### config.mk
export PLATFORM = ihp-sg13g2
export DESIGN_NAME = cgra_config_loader_flat
export DESIGN_NICKNAME = d
export VERILOG_FILES = /design/src/rtl/cgra_config_loader_if.sv /design/src/rtl/cgra_config_loader.sv /design/src/flat_wrapper.sv
export SDC_FILE = /design/constraint.sdc
export NUM_CORES = 1
export LEC_CHECK = 0
export BUFFER_PORTS_ARGS = -buffer_cell sg13g2_buf_1
export CAP_MARGIN = 20
export CORE_ASPECT_RATIO = 1.5
export CORE_MARGIN = 18
export CORE_UTILIZATION = 45
export DETAILED_ROUTE_END_ITERATION = 10
export PLACE_DENSITY_LB_ADDON = 0.15
export SLEW_MARGIN = 20
export SYNTH_ARGS = -nofsm -noshare
export SYNTH_HDL_FRONTEND = slang
export SYNTH_SLANG_ARGS = --single-unit
### constraint.sdc
create_clock -name clk -period 1.05 [get_ports clk]
set_input_delay 0.2625 -clock clk [delete_from_list [all_inputs] [get_ports clk]]
set_output_delay 0.2625 -clock clk [all_outputs]
set_load 0.02 [all_outputs]
### src/rtl/cgra_config_loader_if.sv
// Configuration word stream between a word source and cgra_config_loader.
interface cgra_config_loader_if #(
  parameter int WORD = 32
);
  logic [WORD-1:0] word_in;
  logic            word_valid;
  logic            word_ready;

  modport master (output word_in, output word_valid, input word_ready);
  modport slave  (input word_in, input word_valid, output word_ready);
endinterface

### src/rtl/cgra_config_loader.sv
// Serial loader for a CGRA configuration chain: clears the chain, then shifts
// exactly CHAIN_LEN bits (LSB first) from a valid/ready word stream.
module cgra_config_loader #(
  parameter int WORD      = 32,
  parameter int CHAIN_LEN = 64
) (
  input  logic                 clk,
  input  logic                 reset,
  input  logic                 start,
  cgra_config_loader_if.slave  wif,
  output logic                 config_clk,
  output logic                 config_reset,
  output logic                 config_data,
  output logic                 busy,
  output logic                 done
);
  localparam int BW = $clog2(CHAIN_LEN + 1);
  localparam int PW = $clog2(WORD + 1);
  localparam logic [BW-1:0] LAST_BIT = BW'(CHAIN_LEN - 1);
  localparam logic [PW-1:0] LAST_POS = PW'(WORD - 1);

  typedef enum logic [2:0] {IDLE, CLR0, CLR1, LOAD, SHIFT_LO, SHIFT_HI, DONE} state_t;

  state_t          state_q, state_d;
  logic [WORD-1:0] sreg;
  logic [WORD-1:0] sreg_shr;
  logic [BW-1:0]   bit_cnt;
  logic [PW-1:0]   pos_cnt;

  assign sreg_shr = sreg >> 1;

  always_comb begin
    state_d = state_q;
    case (state_q)
      IDLE:     if (start) state_d = CLR0;
      CLR0:     state_d = CLR1;
      CLR1:     state_d = LOAD;
      LOAD:     if (wif.word_valid) state_d = SHIFT_LO;
      SHIFT_LO: state_d = SHIFT_HI;
      SHIFT_HI: begin
        if (bit_cnt == LAST_BIT)      state_d = DONE;
        else if (pos_cnt == LAST_POS) state_d = LOAD;
        else                          state_d = SHIFT_LO;
      end
      DONE:     state_d = IDLE;
      default:  state_d = IDLE;
    endcase
  end

  // Outputs are registered from the next state so they line up with state_q.
  always_ff @(posedge clk or negedge reset) begin
    if (!reset) begin
      state_q        <= IDLE;
      sreg           <= '0;
      bit_cnt        <= '0;
      pos_cnt        <= '0;
      config_clk     <= 1'b0;
      config_reset   <= 1'b0;
      config_data    <= 1'b0;
      wif.word_ready <= 1'b0;
      busy           <= 1'b0;
      done           <= 1'b0;
    end else begin
      state_q        <= state_d;
      config_clk     <= (state_d == SHIFT_HI);
      config_reset   <= (state_d == CLR0) || (state_d == CLR1);
      wif.word_ready <= (state_d == LOAD);
      busy           <= (state_d != IDLE);
      done           <= (state_d == DONE);
      case (state_q)
        IDLE: begin
          config_data <= 1'b0;
          if (start) begin
            bit_cnt <= '0;
            pos_cnt <= '0;
          end
        end
        LOAD: begin
          if (wif.word_valid) begin
            sreg        <= wif.word_in;
            config_data <= wif.word_in[0];
            pos_cnt     <= '0;
          end
        end
        SHIFT_HI: begin
          // Data only moves on the falling config_clk edge, never the rising one.
          sreg    <= sreg_shr;
          bit_cnt <= bit_cnt + 1'b1;
          pos_cnt <= pos_cnt + 1'b1;
          if (state_d == SHIFT_LO) config_data <= sreg_shr[0];
        end
        DONE:    config_data <= 1'b0;
        default: ;
      endcase
    end
  end
endmodule

### src/flat_wrapper.sv
// flat-port wrapper written by rule: the top's interface ports become plain ports
module cgra_config_loader_flat 
#(
  parameter int WORD      = 32,
  parameter int CHAIN_LEN = 64
)
  (clk, reset, start, config_clk, config_reset, config_data, busy, done, wif_word_in, wif_word_valid, wif_word_ready);
  cgra_config_loader_if #(.WORD(WORD)) wif_i ();
  input  logic clk;
  input  logic reset;
  input  logic start;
  output logic config_clk;
  output logic config_reset;
  output logic config_data;
  output logic busy;
  output logic done;
  input wire logic [$bits(wif_i.word_in)-1:0] wif_word_in;
  input wire logic [$bits(wif_i.word_valid)-1:0] wif_word_valid;
  output wire logic [$bits(wif_i.word_ready)-1:0] wif_word_ready;
  assign wif_i.word_in = wif_word_in;
  assign wif_i.word_valid = wif_word_valid;
  assign wif_word_ready = wif_i.word_ready;
  cgra_config_loader #(.WORD(WORD), .CHAIN_LEN(CHAIN_LEN)) u_core (.clk(clk), .reset(reset), .start(start), .wif(wif_i), .config_clk(config_clk), .config_reset(config_reset), .config_data(config_data), .busy(busy), .done(done));
endmodule
==> summary.txt <==
Floorplanning
  – Die Wd: 121 um
  – Die Area: 19700 um^2
  – Die Ht: 163 um
  – Core ar.: roughly 10000 um^2
  – Initial Utilization: 46.1%
  – Row count: 33
  – Tap cell count: 0
  – Top-Level Pins: 42

Pwr
  – PwrDens: about 1200 nW/um^2
  – Peak supply drop: 0.00594 V
  – Power consumption: between 7 and 8 mW
  – Static leakage: 323 nW

Setup path
  – Buf/Inv on CP: 2
  – CP Max Fanout: 8
  – Crit. path cell count: 5
  – Critical Path Source Type: register
  – FF-to-FF Start: u_core.state_q[1]
  – Worst reg2reg path depth: 5
  – CP dominant cell by count: mux2_1
  – Crit path from: u_core.state_q[1]
  – Reg2Reg Setup Slack: approximately 0.066 ns
  – Crit Path Class: reg -> reg
  – Reg2reg end: u_core.sreg[20]
  – Slowest Stage Delay on Critical Path: 0.20 ns
  – Cell family with most CP delay: multiplexers
  – CP endpoint: u_core.sreg[20]
  – Crit path cell chain: nand3b_1 -> buf_4 -> buf_2 -> mux2_1 -> mux2_1
  – Critical Path Sink Type: register
  – Worst path required time: 1.17 ns
  – Slowest cell on the critical path: dfrbpq_2
  – Data arrival, critical path: 1.10 ns

Routing
  – 1st-iter DRT viols: 58
  – Via count: 1893
  – Wire per inst: 23.2 um
  – ANT nets after route: 0
  – Routed WL: around 7.6 mm
  – DRC Markers: 0
  – Drt first pass iters: 4
  – Vias per cell: 5.79

Final layout
  – Layout fillers: 588
  – Fin util: 55.7%
  – Area Growth Syn to Fin: 20.8%
  – Antenna diodes: 0
  – Nets: about 360
  – Post-route cell area: approximately 5800 um^2
  – Fraction of layout cells with a size suffix above 1: 15.9%

Clocking
  – Clk root buf: buf_4
  – Reg clk slew, reported paths: roughly 0.05 ns
  – Post-CTS Hold Buffers: 0
  – Clk Latency, worst-skew pair: 0.23 ns
  – CTS H-tree lvls: 3
  – CTS tree: done
  – Num CTS Buffers: 9
  – Clk buf depth: 2
  – Clk sinks: 53

Timing
  – Hold violation count in the final report: 0
  – Max-slew violations: 0
  – Fmax: around 1000 MHz
  – RSZ-0062 raised after global routing: yes
  – Layout Skew: about 0.0041 ns
  – Post-Route Setup TNS: 0 ns
  – Worst hold margin: 0.292 ns
  – Final cycle utilization of the critical path: between 90% and 100%
  – Post-layout min period: 0.984 ns
  – Worst Max-Slew Pin Slew: 0.191 ns
  – Final setup viols: 0
  – Max_slew headroom: 92.4%
  – Pins over their fanout limit: 0

Flow run
  – # Max-Cap Violations: 0

Outcome
  – Status: finished clean

GRT
  – Grt total ovfl: 0
  – Initial antenna violation count: 0
  – Vias in the first global route: a little over 2000
  – GRT Overall Usage: 5.64%
  – First-pass GRT wire length: 12.3 mm
  – Pin count of the biggest net entering global routing: 9

Placed design
  – GPL Wtd Cong: 0.472
  – Area after DPL: 5470 um^2
  – Dpl hpwl: around 6 mm
  – Port bufs: 41

Synthesis
  – Number of synthesis warnings: 1
  – Main synth FF type: dfrbpq_1
  – FF+latch count, synth: 53
  – Synthesized instance count: 222
  – Synthesized cell area: 4840 um^2
  – Register area share after synthesis: 53.7%
  – Syn_nets: 258
  – Netlist cell types: 28
  – Syn avg cell area: 21.8 um^2

Worst hold path
  – Hold wc startpoint: wif_word_in[31]
  – Hold Path Class: in -> reg
==> metrics by stage <==
| step | worst slack [ns] | instances |
|---|---|---|
| final | 0.0660 | 327 |
| after global routing | -0.0361 | 327 |
| after CTS | 0.00765 | 321 |
| after detailed placement | -0.0675 | 305 |
| after global placement | -0.0308 | 305 |
| after floorplan | 0.00543 | 222 |
==> report_power, final <==
group | switching [mW] | total (mW) | internal [mW]
Sequential | 0.241 | 4.10 | 3.86
Clock | 0.409 | 0.734 | 0.324
Combinational | 0.875 | 2.20 | 1.33
Total | 1.52 | 7.03 | 5.51
==> per-layer routing <==
layer   up-vias  routed length (um)  share of wire [%]  GRT usage [%]
Metal1     1049                   -                  -              -
Metal2      821                4290                 57           14.7
Metal3       23                3170                 42           8.47
Metal4        0                 119                1.6              0
Metal5        -                   0                  0              0
==> timing repair <==
action                     4_1_cts  5_1_grt
pin swaps                        1       10
gates resized for setup          2       25
setup endpoints to repair        9       32
setup buffers                    4        8
==> worst min-delay path by stage <==
stage	end	cells after the start	slack [ns]
2_1_floorplan	u_core.pos_cnt[5]	2	0.27
3_3_place_gp	u_core.pos_cnt[5]	2	0.28
3_5_place_dp	u_core.config_data	2	0.28
4_1_cts	u_core.sreg[31]	4	0.27
5_1_grt	u_core.sreg[31]	4	0.27
6_report	u_core.sreg[31]	4	0.29
==> layout by cell type, fill, tap and decap left out <==
cell type	count
nor2b_1	3
buf_8	11
buf_1	78
a221oi_1	1
buf_4	17
xor2_1	2
a21o_2	1
inv_1	6
nand3_1	7
a21oi_1	8
or2_2	1
nor2b_2	1
a21oi_2	2
nand2_1	7
dfrbpq_2	5
mux2_1	61
nand4_1	3
dfrbpq_1	48
nor2_2	4
nor2_1	5
and2_1	2
nand3b_1	3
buf_16	1
nor4_1	1
and4_1	1
nor3_1	3
o21ai_1	23
buf_2	9
a22oi_1	1
a21o_1	6
nand2b_1	6
==> cells in the mapped netlist, types with 4 or more instances <==
cell | instances | area share [%]
mux2_1 | 61 | 23
dfrbpq_1 | 53 | 54
o21ai_1 | 23 | 4.3
a21oi_1 | 8 | 1.5
nor2_1 | 8 | 1.2
nand2_1 | 7 | 1.1
nand3_1 | 7 | 1.3
a21o_1 | 6 | 1.6
buf_8 | 6 | 2.9
nand2b_1 | 6 | 1.1
buf_4 | 4 | 1.2
nor2b_1 | 4 | 0.75
==> state kept, by name (all words and copies together) (netlist names) <==
| signal | count |
|---|---|
| u_core.done | 1 |
| u_core.sreg | 31 |
| u_core.busy | 1 |
| u_core.config_clk | 1 |
| u_core.config_data | 1 |
| u_core.state_q | 3 |
| u_core.config_reset | 1 |
| u_core.wif.word_ready | 1 |
| u_core.bit_cnt | 7 |
| u_core.pos_cnt | 6 |
==> layout make-up <==
type	count	area, um^2	share of cell area, %
clock buffers	9	131	2.24
clock inverters	3	16.3	0.280
inverters	3	16.3	0.280
multi-input cells	152	2000	34.3
flip-flops and latches	53	2610	44.6
repair buffers	107	1070	18.3
==> cell families (layout without fill, tap and decap cells) <==
logic type             count (synthesis)  after routing  synth area share, %
flip-flops                            53             53                 53.7
AO/OA/AOI/OAI                         42             42                 8.82
buffers and inverters                 17            122                 5.18
XOR/XNOR                               2              2                0.600
AND/OR/NAND/NOR                       47             47                 8.82
multiplexers                          61             61                 22.9
==> worst min-delay path, cell delays in order <==
cell     delay [ns]
buf_1          0.05
nand4_1        0.04
a21oi_1        0.06
a21o_1         0.08
No activity file was read; power rests on OpenSTA's default activity.
